### src/rtl/ex_stage.sv
// rtl/ex_stage.sv - execute stage with iterative shift-add MUL and EX/MEM pipeline register
module ex_stage (
  input  logic        clock,
  input  logic        reset,
  input  logic [1:0]  wb_ctl,
  input  logic [2:0]  m_ctl,
  input  logic        regdst,
  input  logic        alusrc,
  input  logic [1:0]  aluop,
  input  logic [31:0] npc,
  input  logic [31:0] rdata1,
  input  logic [31:0] rdata2,
  input  logic [31:0] sign_ext,
  input  logic [4:0]  instr_2021,
  input  logic [4:0]  instr_1511,
  input  logic        flush,
  output logic        stall,
  output logic [1:0]  wb_ctl_q,
  output logic [2:0]  m_ctl_q,
  output logic [31:0] branch_target_q,
  output logic        zero_q,
  output logic [31:0] alu_result_q,
  output logic [31:0] rdata2_q,
  output logic [4:0]  dest_q
);

  typedef enum logic [1:0] {IDLE = 2'd0, BUSY = 2'd1, DONE = 2'd2} state_t;
  typedef enum logic [2:0] {
    FN_ADD = 3'd0, FN_SUB = 3'd1, FN_AND = 3'd2,
    FN_OR  = 3'd3, FN_SLT = 3'd4, FN_MUL = 3'd5
  } alu_fn_t;

  state_t      r_state;
  state_t      w_next_state;
  alu_fn_t     w_fn;
  logic [31:0] r_mcand;
  logic [31:0] r_mplier;
  logic [31:0] r_acc;
  logic [4:0]  r_cnt;

  logic [31:0] w_opb;
  logic [4:0]  w_dest;
  logic [31:0] w_branch_target;
  logic [31:0] w_alu;
  logic [31:0] w_result;
  logic        w_is_mul;
  logic        w_start;
  logic        w_step;
  logic        w_bubble;
  logic        w_use_acc;
  logic        w_stall;

  assign w_opb           = alusrc ? sign_ext : rdata2;
  assign w_dest          = regdst ? instr_1511 : instr_2021;
  assign w_branch_target = npc + (sign_ext << 2);
  assign w_is_mul        = (w_fn == FN_MUL);
  assign w_result        = w_use_acc ? r_acc : w_alu;
  assign stall           = w_stall;

  // ALU function decode from op class and funct field
  always_comb begin
    w_fn = FN_ADD;
    case (aluop)
      2'b01: w_fn = FN_SUB;
      2'b10: begin
        case (sign_ext[5:0])
          6'h22:   w_fn = FN_SUB;
          6'h24:   w_fn = FN_AND;
          6'h25:   w_fn = FN_OR;
          6'h2A:   w_fn = FN_SLT;
          6'h18:   w_fn = FN_MUL;
          default: w_fn = FN_ADD;
        endcase
      end
      default: w_fn = FN_ADD;
    endcase
  end

  // Single-cycle ALU; MUL results come from the iterative accumulator, never from here
  always_comb begin
    w_alu = rdata1 + w_opb;
    case (w_fn)
      FN_SUB:  w_alu = rdata1 - w_opb;
      FN_AND:  w_alu = rdata1 & w_opb;
      FN_OR:   w_alu = rdata1 | w_opb;
      FN_SLT:  w_alu = {31'd0, $signed(rdata1) < $signed(w_opb)};
      FN_MUL:  w_alu = 32'd0;
      default: w_alu = rdata1 + w_opb;
    endcase
  end

  // Next state, stall and EX/MEM load selection; flush overrides everything
  always_comb begin
    w_next_state = r_state;
    w_stall      = 1'b0;
    w_bubble     = 1'b0;
    w_use_acc    = 1'b0;
    w_start      = 1'b0;
    w_step       = 1'b0;
    if (flush) begin
      w_next_state = IDLE;
      w_bubble     = 1'b1;
    end else begin
      case (r_state)
        IDLE: begin
          if (w_is_mul) begin
            w_start      = 1'b1;
            w_stall      = 1'b1;
            w_bubble     = 1'b1;
            w_next_state = BUSY;
          end
        end
        BUSY: begin
          w_step   = 1'b1;
          w_stall  = 1'b1;
          w_bubble = 1'b1;
          if (r_cnt == 5'd31) begin
            w_next_state = DONE;
          end
        end
        DONE: begin
          w_use_acc    = 1'b1;
          w_next_state = IDLE;
        end
        default: begin
          w_bubble     = 1'b1;
          w_next_state = IDLE;
        end
      endcase
    end
    // stall must never hold upstream while the core is in reset
    if (!reset) begin
      w_stall = 1'b0;
    end
  end

  // State register
  always_ff @(posedge clock or negedge reset) begin
    if (!reset) begin
      r_state <= IDLE;
    end else begin
      r_state <= w_next_state;
    end
  end

  // Shift-add multiplier: latch operands on issue, one partial product per BUSY cycle
  always_ff @(posedge clock or negedge reset) begin
    if (!reset) begin
      r_mcand  <= 32'd0;
      r_mplier <= 32'd0;
      r_acc    <= 32'd0;
      r_cnt    <= 5'd0;
    end else if (w_start) begin
      r_mcand  <= rdata1;
      r_mplier <= w_opb;
      r_acc    <= 32'd0;
      r_cnt    <= 5'd0;
    end else if (w_step) begin
      if (r_mplier[0]) begin
        r_acc <= r_acc + r_mcand;
      end
      r_mcand  <= r_mcand << 1;
      r_mplier <= r_mplier >> 1;
      r_cnt    <= r_cnt + 5'd1;
    end
  end

  // EX/MEM pipeline register; bubbles clear control, destination and data
  always_ff @(posedge clock or negedge reset) begin
    if (!reset) begin
      wb_ctl_q        <= 2'd0;
      m_ctl_q         <= 3'd0;
      branch_target_q <= 32'd0;
      zero_q          <= 1'b0;
      alu_result_q    <= 32'd0;
      rdata2_q        <= 32'd0;
      dest_q          <= 5'd0;
    end else if (w_bubble) begin
      wb_ctl_q        <= 2'd0;
      m_ctl_q         <= 3'd0;
      branch_target_q <= 32'd0;
      zero_q          <= 1'b0;
      alu_result_q    <= 32'd0;
      rdata2_q        <= 32'd0;
      dest_q          <= 5'd0;
    end else begin
      wb_ctl_q        <= wb_ctl;
      m_ctl_q         <= m_ctl;
      branch_target_q <= w_branch_target;
      zero_q          <= (w_result == 32'd0);
      alu_result_q    <= w_result;
      rdata2_q        <= rdata2;
      dest_q          <= w_dest;
    end
  end

endmodule

### config.mk
export PLATFORM = ihp-sg13g2
export DESIGN_NAME = ex_stage
export DESIGN_NICKNAME = d
export VERILOG_FILES = /design/src/rtl/ex_stage.sv
export SDC_FILE = /design/constraint.sdc
export NUM_CORES = 1
export LEC_CHECK = 0
export ABC_AREA = 1
export BUFFER_PORTS_ARGS = -buffer_cell sg13g2_buf_2
export CAP_MARGIN = 5
export CORE_MARGIN = 20
export CORE_UTILIZATION = 59
export CTS_CLUSTER_DIAMETER = 100
export CTS_CLUSTER_SIZE = 7
export DETAILED_ROUTE_END_ITERATION = 16
export GPL_ROUTABILITY_DRIVEN = 0
export PLACE_DENSITY = 0.81
export SLEW_MARGIN = 20
export SYNTH_ARGS = -nofsm -noshare
export SYNTH_HDL_FRONTEND = slang
export SYNTH_SLANG_ARGS = --single-unit
### constraint.sdc
create_clock -name clock -period 6.1 [get_ports clock]
set_clock_uncertainty 0.15 [all_clocks]
set_input_delay 0.305 -clock clock [delete_from_list [all_inputs] [get_ports clock]]
set_output_delay 0.305 -clock clock [all_outputs]
set_load 0.01 [all_outputs]
== After elaboration in Yosys (flattened, before gate mapping) ==
Index checks and enable logic that the tools add are counted.
W data, S select, Z words.

* Input port bits: 150
* Word-level logic and storage cells: 81
* Output and inout bits: 108
* Bits in registers: 210

* Bitwise gates (word level): 2
* $add $sub $neg: 5
* Reductions and logical operators: 6
* Order comparisons: 1
* Eq/ne operators: 17
* Multiplexer cells: 38

{| class="wikitable"
|+ Operator list
! cell !! number
|-
| $mux W32 || 12
|-
| $pmux W32 S5 || 1
|-
| $add A32 B32 Y32 || 3
|-
| $and A32 B32 Y32 || 1
|-
| $logic_not A32 Y1 || 1
|-
| $lt A32 B32 Y1 || 1
|-
| $or A32 B32 Y32 || 1
|-
| $sub A32 B32 Y32 || 1
|-
| $eq A6 B6 Y1 const B || 4
|-
| $mux W5 || 4
|-
| $pmux W3 S5 || 1
|-
| $mux W1 || 11
|-
| $mux W2 || 4
|-
| $eq A3 B2 Y1 const B || 2
|-
| $eq A3 B3 Y1 const B || 2
|-
| $eq A6 B5 Y1 const B || 1
|-
| $ne A3 B3 Y1 const B || 2
|-
| $pmux W3 S2 || 1
|-
| $add A5 B1 Y5 const B || 1
|-
| $eq A5 B5 Y1 const B || 1
|-
| $eq A2 B1 Y1 const B || 2
|-
| $eq A2 B2 Y1 const B || 2
|-
| $pmux W1 S2 || 2
|-
| $pmux W2 S2 || 1
|-
| 5 further kinds || 7
|}

== Logic depth before layout (Yosys ltp) ==
Gate-level depths: netlist of run 1.

* Word-level depth: 9
* Gate-level depth with buffers: 55
* Depth with buffers taken out: 54

== Worst setup path before layout of run 1 ==
No wires, ideal clock.

* Kind: in2reg
* Start point: input port alusrc
* End point: register zero_q
* Data required time: 5,831 ps
* Arrival: 3,103 ps
* Path slack: 2,729 ps
* Buffers on the path: 2
* Stages: 41
* Library setup time: 119 ps
* Cell sequence: buf_8 > o21ai_1 > buf_8 > nand2_2 > nor2_2 > nor2_1 > nand2_2 > nand3_1 > nand3_1 > nand3_1 > nand2_2 > nand3_1 > nand2_2 > nand3_1 > nand2_1 > nand3_1 > nand2_2 > nand2_2 > [... 5 more ...] > nand3_1 > nand2_2 > nand3_1 > nand2_2 > nand3_1 > nand2_1 > nand3_1 > nand2_2 > nand3_1 > nand2b_1 > nand2_1 > a21oi_1 > a21oi_2 > nand2_1 > nand2_2 > nor2b_1 > nand2_1 > nor2_2

* Cells in the longest elaborated chain, start to end: 6
* Elaborated cells on any way between the ends: 10
* Those cells by class: add/sub: 2; order compare: 1; mux: 4; bitwise: 2; reduce/logical: 1

{| class="wikitable"
|+ Ends and longest elaborated chain
! what !! RTL line !! source
|-
| start, declared || 8 || <nowiki>input logic alusrc,</nowiki>
|-
| $mux W32 * || 53 || <nowiki>assign w_opb = alusrc ? sign_ext : rdata2;</nowiki>
|-
| $add A32 B32 Y32 (tied with other cells) || 88 || <nowiki>default: w_alu = rdata1 + w_opb;</nowiki>
|-
| $pmux W32 S5 * || 82 || <nowiki>case (w_fn)</nowiki>
|-
| $mux W32 * || 57 || <nowiki>assign w_result = w_use_acc ? r_acc : w_alu;</nowiki>
|-
| $logic_not A32 Y1 * || 190 || <nowiki>zero_q <= (w_result == 32'd0);</nowiki>
|-
| $mux W1 * || 178 || <nowiki>end else if (w_bubble) begin</nowiki>
|-
| end signal, assigned || 190 ||
|-
| end, declared || 21 || <nowiki>output logic zero_q,</nowiki>
|}

Every way passes the cells marked *; elsewhere a longest branch is shown, timed or not.
A chain may end at the register's enable or synchronous reset.

== Worst setup path in the final report of run 1 ==
* Start point: register r_mcand[0]
* End point: register r_acc[31]

* Cells in the longest elaborated chain, start to end: 4

{| class="wikitable"
|+ Ends and longest elaborated chain
! what !! RTL line !! source
|-
| start, declared || 36 || <nowiki>logic [31:0] r_mcand;</nowiki>
|-
| start signal, assigned || 154 || <nowiki>r_mcand <= rdata1;</nowiki>
|-
| start signal, assigned || 162 || <nowiki>r_mcand <= r_mcand << 1;</nowiki>
|-
| $add A32 B32 Y32 || 160 || <nowiki>r_acc <= r_acc + r_mcand;</nowiki>
|-
| $mux W32 || 159 || <nowiki>if (r_mplier[0]) begin</nowiki>
|-
| $mux W32 || 158 || <nowiki>end else if (w_step) begin</nowiki>
|-
| $mux W32 || 153 || <nowiki>end else if (w_start) begin</nowiki>
|-
| end signal, assigned || 160 ||
|-
| end, declared || 38 || <nowiki>logic [31:0] r_acc;</nowiki>
|}

No other way between the ends. The select of a mux whose other input is x is not followed.

==> flow_summary.json, run 1 <==
{
  "numPortBuffers": 257,
  "core_area_um2": 43700,
  "fin_nets": 2571,
  "arrival_ns": 4.03,
  "rsz0062_at_grt": "no",
  "status": "finished clean",
  "viasPerCell": 6.03,
  "fin_cells": 2421,
  "rows": 55,
  "synth_cell_types": 34,
  "worst_path_max_delay_cell": "dfrbpq_1",
  "antenna_found_initial": 0,
  "drc": 0,
  "taps": 0,
  "tns_ns": 0,
  "synth_top_area_frac": 0.393,
  "wl_metal4_um": 3850,
  "first_global_vias": 14000,
  "start_kind": "flop",
  "wl_um": 62500,
  "leakage_nw": 1040,
  "netlist_instances": 2117,
  "grt.total_usage": 0.129,
  "areaGrowthSynthToFinish_pct": 13.9,
  "crit_path_max_incr_delay_ns": 0.22,
  "clock-sinks": 210,
  "power_density_nw_per_um2": 129,
  "crit_type": "reg -> reg",
  "tightest_slew_ns": 0.863,
  "cts_setup_buffers": 0,
  "clk_pin_slew_worst_paths_ns": 0.03,
  "antennaDiodeCount": 0,
  "vias": 14600,
  "synth.area.top_cells": "dfrbpq_1, nand2_1, nor2_1",
  "drv_fanout": 0,
  "syn-num-nets": 2267,
  "yosysWarnings": 1,
  "max_cap_violations": 0,
  "setup_violations": 0,
  "worstRegToRegCells": 44,
  "period_needed_ns": 4.00,
  "clockBufferDepth": 3,
  "worstHoldPathType": "in -> reg",
  "slew_viol_final": 0,
  "first_iter_violations": 936,
  "fp.dieArea_um2": 62900,
  "synth_area_per_cell_um2": 12.4,
  "post-place-cells": 2373,
  "start_util": 0.600,
  "drive_above_1_share": 0.176,
  "die_h_um": 251,
  "clk_latency_ns": 0.30,
  "design_area_um2": 29900,
  "yosys.area.top_type": "dfrbpq_1",
  "worstReg2RegEnd": "r_acc[31]$_DFFE_PN0P_",
  "synth-seq-cells": 210,
  "syn_area_um2": 26200,
  "clockRootBuffer": "buf_8",
  "power_mw": 3.85,
  "routed-wl-metal3_um": 27900,
  "required_ns": 6.13,
  "grt_start_max_net_pins": 9,
  "endpoint": "r_acc[31]$_DFFE_PN0P_",
  "hold_violations": 0,
  "die_w_um": 251,
  "yosysSeqAreaShare": 0.393,
  "fin_crit_sh": 0.655,
  "placed_area_um2": 28100,
  "overflow": 0,
  "pin_count": 258,
  "timing.rr.start": "r_mcand[0]$_DFFE_PN0P_",
  "path_max_fanout": 4,
  "cts_buffers": 39,
  "routedWlPerCell_um": 25.8,
  "crit_start": "r_mcand[0]$_DFFE_PN0P_",
  "critPathCaptureType": "flop",
  "ant_nets": 0,
  "timing.hold.ws_ns": 0.0302,
  "first_pass_iters": 5,
  "ir_drop_mv": 3.76,
  "hpwl_um": 50700,
  "cts_tree": "done",
  "maxSlewHeadroom": 0.656,
  "maxClockFrequency_mhz": 250,
  "wl_metal2_um": 30700,
  "grt_pass1_wl_um": 95200,
  "cts_max_level": 3,
  "r2r_slack_ns": 2.10
}
==> sequential cells by signal, indices dropped and copies added (netlist names) <==
register,flops
zero_q,1
r_mplier,32
r_acc,32
rdata2_q,32
r_state,2
dest_q,5
r_mcand,32
r_cnt,5
branch_target_q,32
m_ctl_q,3
alu_result_q,32
wb_ctl_q,2
==> through the flow <==
step / worst slack (ns) / utilization
floorplan: 2.73 / -
global placement: 2.13 / 0.642
detailed placement: 2.03 / 0.642
CTS: 2.17 / 0.683
global route: 1.63 / 0.683
finish: 2.10 / 0.683
==> Yosys cell counts, drive strengths merged <==
cell type	count
nand2	545
inv	294
nor2	251
dfrbpq	210
o21ai	157
nand3	154
buf	118
a21oi	108
nand2b	54
nor2b	46
a22oi	45
nand3b	24
nor3	24
or2	17
and2	15
xnor2	14
nand4	13
a221oi	9
xor2	8
and3	6
a21o	3
nor4	2
==> power breakdown <==
part | switching, mW | internal (mW) | total [mW]
clock network | 0.436 | 0.868 | 1.30
registers | 0.0296 | 1.94 | 1.97
logic | 0.357 | 0.222 | 0.579
total | 0.822 | 3.03 | 3.85
==> metal layers <==
layer / track usage / share of wire / up-vias
Metal1: - / - / 7441
Metal5: 0 / 0.00091 / -
Metal2: 0.316 / 0.49 / 6577
Metal4: 0.00928 / 0.062 / 10
Metal3: 0.203 / 0.45 / 565
==> worst min path at each step <==
stage	from	end	slack, ns	cells past startpoint
detailed placement	r_mplier[24]$_DFFE_PN0P_	r_mplier[24]$_DFFE_PN0P_	0.14	2
CTS	rdata2[17]	rdata2_q[17]$_DFF_PN0_	0.002	3
floorplan	r_mplier[31]$_DFFE_PN0P_	r_mplier[31]$_DFFE_PN0P_	0.12	2
finish	rdata2[17]	rdata2_q[17]$_DFF_PN0_	0.03	3
global placement	r_cnt[4]$_DFFE_PN0P_	r_state[1]$_DFFE_PN0P_	0.14	2
global route	rdata2[26]	rdata2_q[26]$_DFF_PN0_	0.004	3
==> repair_timing <==
action                    CTS  global route
resized for setup           0             0
hold buffers                6             1
hold endpoints to repair    6             1
==> critical path: cells and delay by family, from the launching register on <==
kind                   cells  cell delay, ns
and+or+nand+nor           37            2.99
buffers and inverters      4            0.19
AOI/OAI and AO/OA          3            0.31
DFF                        1            0.22
==> area by class of cell <==
type                            instances  area (um^2)
Timing Repair Buffer                  381         3290
Inverter                              294         1610
Sequential cell                       210        10300
Multi-Input combinational cell       1495        13000
Clock buffer                           41         1660
Fill cell                            2209        13900
==> layout by cell type, fill, tap and decap left out, drive strengths merged, types with 17 or more instances in the layout <==
| cell | synthesis | routed |
|---|---|---|
| dfrbpq | 210 | 210 |
| or2 | 17 | 17 |
| nand2 | 545 | 545 |
| a21oi | 108 | 108 |
| nand3 | 154 | 154 |
| a22oi | 45 | 45 |
| o21ai | 157 | 157 |
| buf | 118 | 415 |
| nor2b | 46 | 46 |
| nor2 | 251 | 251 |
| inv | 294 | 294 |
| nand3b | 24 | 24 |
| nor3 | 24 | 24 |
| nand2b | 54 | 54 |
==> logic make-up after synthesis <==
family | after synthesis | share of synthesized area
AO/OA/AOI/OAI | 322 | 0.118
XOR/XNOR | 22 | 0.0122
buffers and inverters | 412 | 0.112
flip-flops | 210 | 0.393
AND/OR/NAND/NOR | 1151 | 0.366
Power figures use the tool's default switching activity.
==> inputs of run 2 (changes only) <==
--- a/config.mk
+++ b/config.mk
@@ -9,12 +9,12 @@
 export BUFFER_PORTS_ARGS = -buffer_cell sg13g2_buf_2
 export CAP_MARGIN = 5
 export CORE_MARGIN = 20
-export CORE_UTILIZATION = 59
+export CORE_UTILIZATION = 58
 export CTS_CLUSTER_DIAMETER = 100
 export CTS_CLUSTER_SIZE = 7
 export DETAILED_ROUTE_END_ITERATION = 16
 export GPL_ROUTABILITY_DRIVEN = 0
-export PLACE_DENSITY = 0.81
+export PLACE_DENSITY = 0.79
 export SLEW_MARGIN = 20
 export SYNTH_ARGS = -nofsm -noshare
 export SYNTH_HDL_FRONTEND = slang
==> constraint.sdc (replaced) <==
create_clock -name clock -period 3.75 [get_ports clock]
set_clock_uncertainty 0.15 [all_clocks]
set_input_delay 0.1875 -clock clock [delete_from_list [all_inputs] [get_ports clock]]
set_output_delay 0.1875 -clock clock [all_outputs]
set_load 0.01 [all_outputs]
==> run 2 against run 1 <==
Compared with the run above: the run now ends with setup timing unresolved; combinational power increased by 99%; utilization up 5.9 points; routed wire length increased by 10%; setup slack worse by 2.3 ns; largest cell class unchanged; flip-flop and latch count unchanged; cell count is 11% higher; first-iteration DRC count up 24%; global-route usage up 0.21 points; clock power up 64%; maximum frequency increased by 0.86%; sequential power increased by 63%.
==> flow_summary.json, run 2 (synthesis results as in run 1) <==
{
  "pre_cts_slack_ns": -0.183,
  "drc": 0,
  "setup_violations": 7,
  "fp.dieArea_um2": 63800,
  "viasPerCell": 5.99,
  "areaGrowthSynthToFinish_pct": 24.9,
  "die_h_um": 253,
  "crit_path_max_incr_delay_ns": 0.20,
  "leakage_nw": 955,
  "worst_path_max_delay_cell": "dfrbpq_2",
  "fin_cells": 2688,
  "pin_count": 258,
  "final_cell_mix": "nand2_1, buf_1, inv_1",
  "worst_slack_ns": -0.212,
  "drive_above_1_share": 0.182,
  "clk_latency_ns": 0.30,
  "grt.total_usage": 0.131,
  "fin_nets": 2838,
  "hold_violations": 0,
  "fin_crit_sh": 1.06,
  "antennaDiodeCount": 0,
  "crit_top_cell": "buf_1",
  "clockRootBuffer": "buf_8",
  "vias": 16100,
  "cts_tree": "done",
  "critPathCaptureType": "flop",
  "fin_util": 0.742,
  "ant_nets": 0,
  "hpwl_um": 50000,
  "routed-wl-metal3_um": 29300,
  "slew_viol_final": 0,
  "wl_um": 68900,
  "tightest_slew_ns": 0.411,
  "antenna_found_initial": 0,
  "numPortBuffers": 257,
  "drv_fanout": 0,
  "violations": "setup timing",
  "rsz0062_at_grt": "yes",
  "cts_buffers": 39,
  "ir_drop_mv": 4.94,
  "clk_pin_slew_worst_paths_ns": 0.03,
  "first_pass_iters": 5,
  "grt_pass1_wl_um": 99200,
  "worstHoldPathType": "in -> reg",
  "crit_type": "reg -> reg",
  "maxClockFrequency_mhz": 252,
  "core_area_um2": 44100,
  "clock-sinks": 210,
  "maxSlewHeadroom": 0.836,
  "layout_commonest_cell": "nand2_1",
  "start_util": 0.594,
  "crit_family": "simple AND/OR/NAND/NOR gates",
  "taps": 0,
  "rows": 55,
  "wl_metal2_um": 34000,
  "post-place-cells": 2404,
  "required_ns": 3.77,
  "status": "finished with violations",
  "timing.hold.ws_ns": 0.0458,
  "routedWlPerCell_um": 25.6,
  "cts_max_level": 3,
  "start_kind": "flop",
  "die_w_um": 253,
  "power_density_nw_per_um2": 198,
  "wl_metal4_um": 5540,
  "first_global_vias": 14600,
  "path_max_fanout": 3,
  "crit_buf_inv": 18,
  "grt_start_max_net_pins": 9,
  "overflow": 0,
  "max_cap_violations": 0,
  "first_iter_violations": 1159,
  "arrival_ns": 3.98,
  "clockBufferDepth": 3,
  "period_needed_ns": 3.96
}
-- run 2: power breakdown --
| group | total, mW | switching [mW] | internal [mW] |
|---|---|---|---|
| sequential | 3.21 | 0.0508 | 3.16 |
| clock | 2.13 | 0.720 | 1.41 |
| combinational | 1.15 | 0.658 | 0.492 |
-- run 2: path summary, 6_finish.rpt --
path                                                end  cells after the start  slack, ns                      from
min reg2reg                    r_mplier[31]$_DFFE_PN0P_                      2       0.15  r_mplier[31]$_DFFE_PN0P_
min in group asynchronous      r_mplier[25]$_DFFE_PN0P_                      2       0.18                     reset
max                               r_acc[21]$_DFFE_PN0P_                     47      -0.21    r_mcand[1]$_DFFE_PN0P_
max in group asynchronous          r_cnt[2]$_DFFE_PN0P_                      5       2.42                     reset
max reg2reg                       r_acc[21]$_DFFE_PN0P_                     47      -0.21    r_mcand[1]$_DFFE_PN0P_
min                        branch_target_q[3]$_DFF_PN0_                      5       0.05                    npc[2]
-- run 2: metal layers --
| layer | vias up | track usage | share of wire |
|---|---|---|---|
| Metal1 | 7977 | - | - |
| Metal2 | 7295 | 0.323 | 0.49 |
| Metal3 | 807 | 0.206 | 0.42 |
| Metal4 | 10 | 0.00739 | 0.080 |
| Metal5 | - | 0 | 0.0015 |
-- run 2: metrics by stage --
| step | power (mW) | instance area, um^2 | setup TNS, ns |
|---|---|---|---|
| floorplan | 3.83 | 26200 | 0 |
| global placement | 4.12 | 28300 | 0 |
| detailed placement | 4.14 | 28300 | -0.431 |
| CTS | 6.32 | 31500 | 0 |
| global route | 6.69 | 32700 | -3.37 |
| finish | 6.49 | 32700 | -0.803 |
-- run 2: what timing repair did --
action / in CTS / in global routing
endpoints found under the hold margin: 79 / 0
setup buffers: 14 / 153
pin swaps: 1 / 42
gates resized for setup: 4 / 57
setup endpoints to repair: 3 / 15
hold buffers: 87 / 0
-- run 2: worst register-to-register path: cells and delay by family (launching register included) --
family | cells | stage delay [ns]
xor+xnor | 1 | 0.14
flops | 1 | 0.20
simple gates | 23 | 1.83
buf+inv | 18 | 1.19
compound gates | 5 | 0.34
-- run 2: layout make-up --
class	count	area (um^2)
sequential	210	10300
fill	1980	11400
multi-input combinational	1495	13200
timing repair buffer	648	5990
inverter	294	1630
clock buffer	41	1660
==> inputs of run 3 (changes only) <==
--- a/config.mk
+++ b/config.mk
@@ -5,16 +5,15 @@
 export SDC_FILE = /design/constraint.sdc
 export NUM_CORES = 1
 export LEC_CHECK = 0
-export ABC_AREA = 1
 export BUFFER_PORTS_ARGS = -buffer_cell sg13g2_buf_2
 export CAP_MARGIN = 5
 export CORE_MARGIN = 20
-export CORE_UTILIZATION = 58
+export CORE_UTILIZATION = 54
 export CTS_CLUSTER_DIAMETER = 100
 export CTS_CLUSTER_SIZE = 7
 export DETAILED_ROUTE_END_ITERATION = 16
 export GPL_ROUTABILITY_DRIVEN = 0
-export PLACE_DENSITY = 0.79
+export PLACE_DENSITY = 0.76
 export SLEW_MARGIN = 20
 export SYNTH_ARGS = -nofsm -noshare
 export SYNTH_HDL_FRONTEND = slang
==> constraint.sdc (replaced) <==
create_clock -name clock -period 3.3 [get_ports clock]
set_clock_uncertainty 0.15 [all_clocks]
set_input_delay 0.165 -clock clock [delete_from_list [all_inputs] [get_ports clock]]
set_output_delay 0.165 -clock clock [all_outputs]
set_load 0.01 [all_outputs]
==> run 3 against run 2 <==
Compared with the run above: the run now ends clean; utilization fell by 7.3 points; via count rose by 21%; global-route usage rose by 0.47 points; die area rose by 22%; highest routed layer unchanged.
==> flow_summary.json, run 3 <==
{
  "core_area_um2": 56000,
  "synth_cell_types": 34,
  "path_cells": "buf_4, mux2_1, a21o_1, a221oi_1, a22oi_1, o21ai_1, o21ai_1, buf_2, a21oi_2, o21ai_1, nor2b_2, a21oi_2, a21oi_2, or4_1, a221oi_1, buf_2, or4_1, nand4_1, and3_1, o21ai_1, a21o_1, and4_1",
  "tns_ns": 0,
  "clk_pin_slew_worst_paths_ns": 0.02,
  "netlist_instances": 2409,
  "first_global_vias": 18000,
  "pin_count": 258,
  "power_mw": 7.65,
  "clock-sinks": 210,
  "cts_max_level": 3,
  "taps": 0,
  "tightest_slew_ns": 0.550,
  "timing.hold.ws_ns": 0.0201,
  "layout_commonest_cell": "buf_1",
  "ant_nets": 0,
  "yosysMostFrequentCell": "buf_1",
  "antennaDiodeCount": 0,
  "hpwl_um": 64800,
  "period_needed_ns": 3.17,
  "r2r_slack_ns": 0.21,
  "die_h_um": 279,
  "crit_path_max_incr_delay_ns": 0.26,
  "vias": 19400,
  "yosysSeqAreaShare": 0.333,
  "maxSlewHeadroom": 0.780,
  "rows": 62,
  "hold_violations": 0,
  "maxClockFrequency_mhz": 315,
  "synthTopCellsByCount": "buf_1, nand2_1, o21ai_1",
  "first_pass_iters": 5,
  "clk_latency_ns": 0.30,
  "leakage_nw": 1390,
  "areaGrowthSynthToFinish_pct": 21.3,
  "max_cap_violations": 0,
  "yosysWarnings": 1,
  "multiInputGateArea_um2": 17800,
  "area.sequential_um2": 10300,
  "routedWlPerCell_um": 28.5,
  "worstHoldPathType": "in -> reg",
  "fill_cells": 2871,
  "syn_area_um2": 30900,
  "wl_metal2_um": 41900,
  "syn-num-nets": 2559,
  "worst_slack_ns": 0.129,
  "first_iter_violations": 1737,
  "critPathCaptureType": "flop",
  "synth.area.top_cells": "dfrbpq_1, o21ai_1, buf_1",
  "grt_pass1_wl_um": 126000,
  "status": "finished clean",
  "antenna_found_initial": 0,
  "overflow": 0,
  "drive_above_1_share": 0.138,
  "cts_tree": "done",
  "drc": 0,
  "fp.dieArea_um2": 78000,
  "rsz0062_at_grt": "yes",
  "synth_top_area_frac": 0.333,
  "crit_top_cell": "o21ai_1",
  "worst_path_max_delay_cell": "a221oi_1",
  "fin_util": 0.670,
  "synth_area_per_cell_um2": 12.8,
  "wl_metal4_um": 7790,
  "final_cell_mix": "buf_1, buf_2, nand2_1",
  "wl_um": 83400,
  "start_util": 0.552,
  "start_kind": "input pin",
  "synth-seq-cells": 210,
  "routed-wl-metal3_um": 33400,
  "path_max_fanout": 5,
  "ir_drop_mv": 9.72,
  "grt.total_usage": 0.136,
  "die_w_um": 279,
  "slew_viol_final": 0,
  "viasPerCell": 6.64,
  "crit_type": "in -> reg",
  "grt_start_max_net_pins": 9,
  "arrival_ns": 3.19,
  "numPortBuffers": 257,
  "setup_violations": 0,
  "required_ns": 3.32,
  "power_density_nw_per_um2": 204,
  "fin_crit_sh": 0.961,
  "pre_cts_slack_ns": -0.192,
  "drv_fanout": 0,
  "yosys.area.top_type": "dfrbpq_1",
  "synthFlopType": "dfrbpq_1",
  "clockBufferDepth": 3,
  "fin_nets": 3076,
  "cts_buffers": 40,
  "clockRootBuffer": "buf_8"
}
## run 3: cell types whose count changed in the layout (fill, tap and decap cells not counted), moves of 34 or more
cell	previous run	this run
a21o_1	3	64
a21oi_1	97	176
a221oi_1	9	58
a22oi_1	45	90
and2_1	15	96
buf_1	296	409
inv_1	279	91
nand2_1	435	255
nand2_2	110	1
nand3_1	154	63
o21ai_1	157	253
xnor2_1	14	86
xor2_1	8	42
## run 3: logic make-up after synthesis
family,after synthesis,synth area share
AO/OA/AOI/OAI,658,0.217
XOR/XNOR,128,0.0601
buffers and inverters,413,0.102
flip-flops,210,0.333
multiplexers,24,0.0141
AND/OR/NAND/NOR,976,0.274
## run 3: what timing repair did
| action | in CTS | in global routing |
|---|---|---|
| setup buffers | 0 | 40 |
| setup endpoints to repair | 0 | 14 |
| hold endpoints to repair | 76 | 0 |
| hold buffers | 89 | 0 |
| resized for setup | 0 | 77 |
## run 3: power by group
part	internal (mW)	total, mW	switching (mW)
Sequential	3.63	3.68	0.0460
Combinational	0.660	1.48	0.818
Clock	1.65	2.49	0.841
## run 3: path summary, 6_finish.rpt
| kind | startpoint | to | cells past startpoint |
|---|---|---|---|
| hold reg to reg | r_mplier[13]$_DFFE_PN0P_ | r_mplier[13]$_DFFE_PN0P_ | 2 |
| setup / recovery | alusrc | zero_q$_DFF_PN0_ | 22 |
| hold / removal | sign_ext[29] | branch_target_q[31]$_DFF_PN0_ | 4 |
| max in group asynchronous | reset | branch_target_q[30]$_DFF_PN0_ | 5 |
| min in group asynchronous | reset | r_acc[3]$_DFFE_PN0P_ | 2 |
| setup reg to reg | r_mcand[1]$_DFFE_PN0P_ | r_acc[30]$_DFFE_PN0P_ | 20 |
## run 3: final cells by class
class                           instances  share of cell area
Inverter                               92              0.0134
Clock buffer                           42              0.0456
Timing Repair Buffer                  796               0.193
Multi-Input combinational cell       1786               0.474
Clock inverter                          1            0.000193
Sequential cell                       210               0.274
## run 3: critical path: cells and delay by family
| family | cells | cell delay, ns |
|---|---|---|
| AO/OA/AOI/OAI | 12 | 1.64 |
| AND/OR/NAND/NOR | 6 | 0.81 |
| multiplexers | 1 | 0.22 |
| buffers and inverters | 3 | 0.35 |
## run 3: layer usage
layer | vias up | share of wire | track usage
Metal1 | 9358 | - | -
Metal2 | 8928 | 0.50 | 0.362
Metal3 | 1127 | 0.40 | 0.192
Metal4 | 27 | 0.093 | 0.00663
Metal5 | - | 0.0023 | 0
## run 3: per-stage QoR
| step | instance area, um^2 | instances |
|---|---|---|
| after CTS | 36900 | 2891 |
| after global placement | 33700 | 2759 |
| after floorplan | 30900 | 2409 |
| after global routing | 37500 | 2927 |
| final | 37500 | 2927 |
| after detailed placement | 33700 | 2759 |
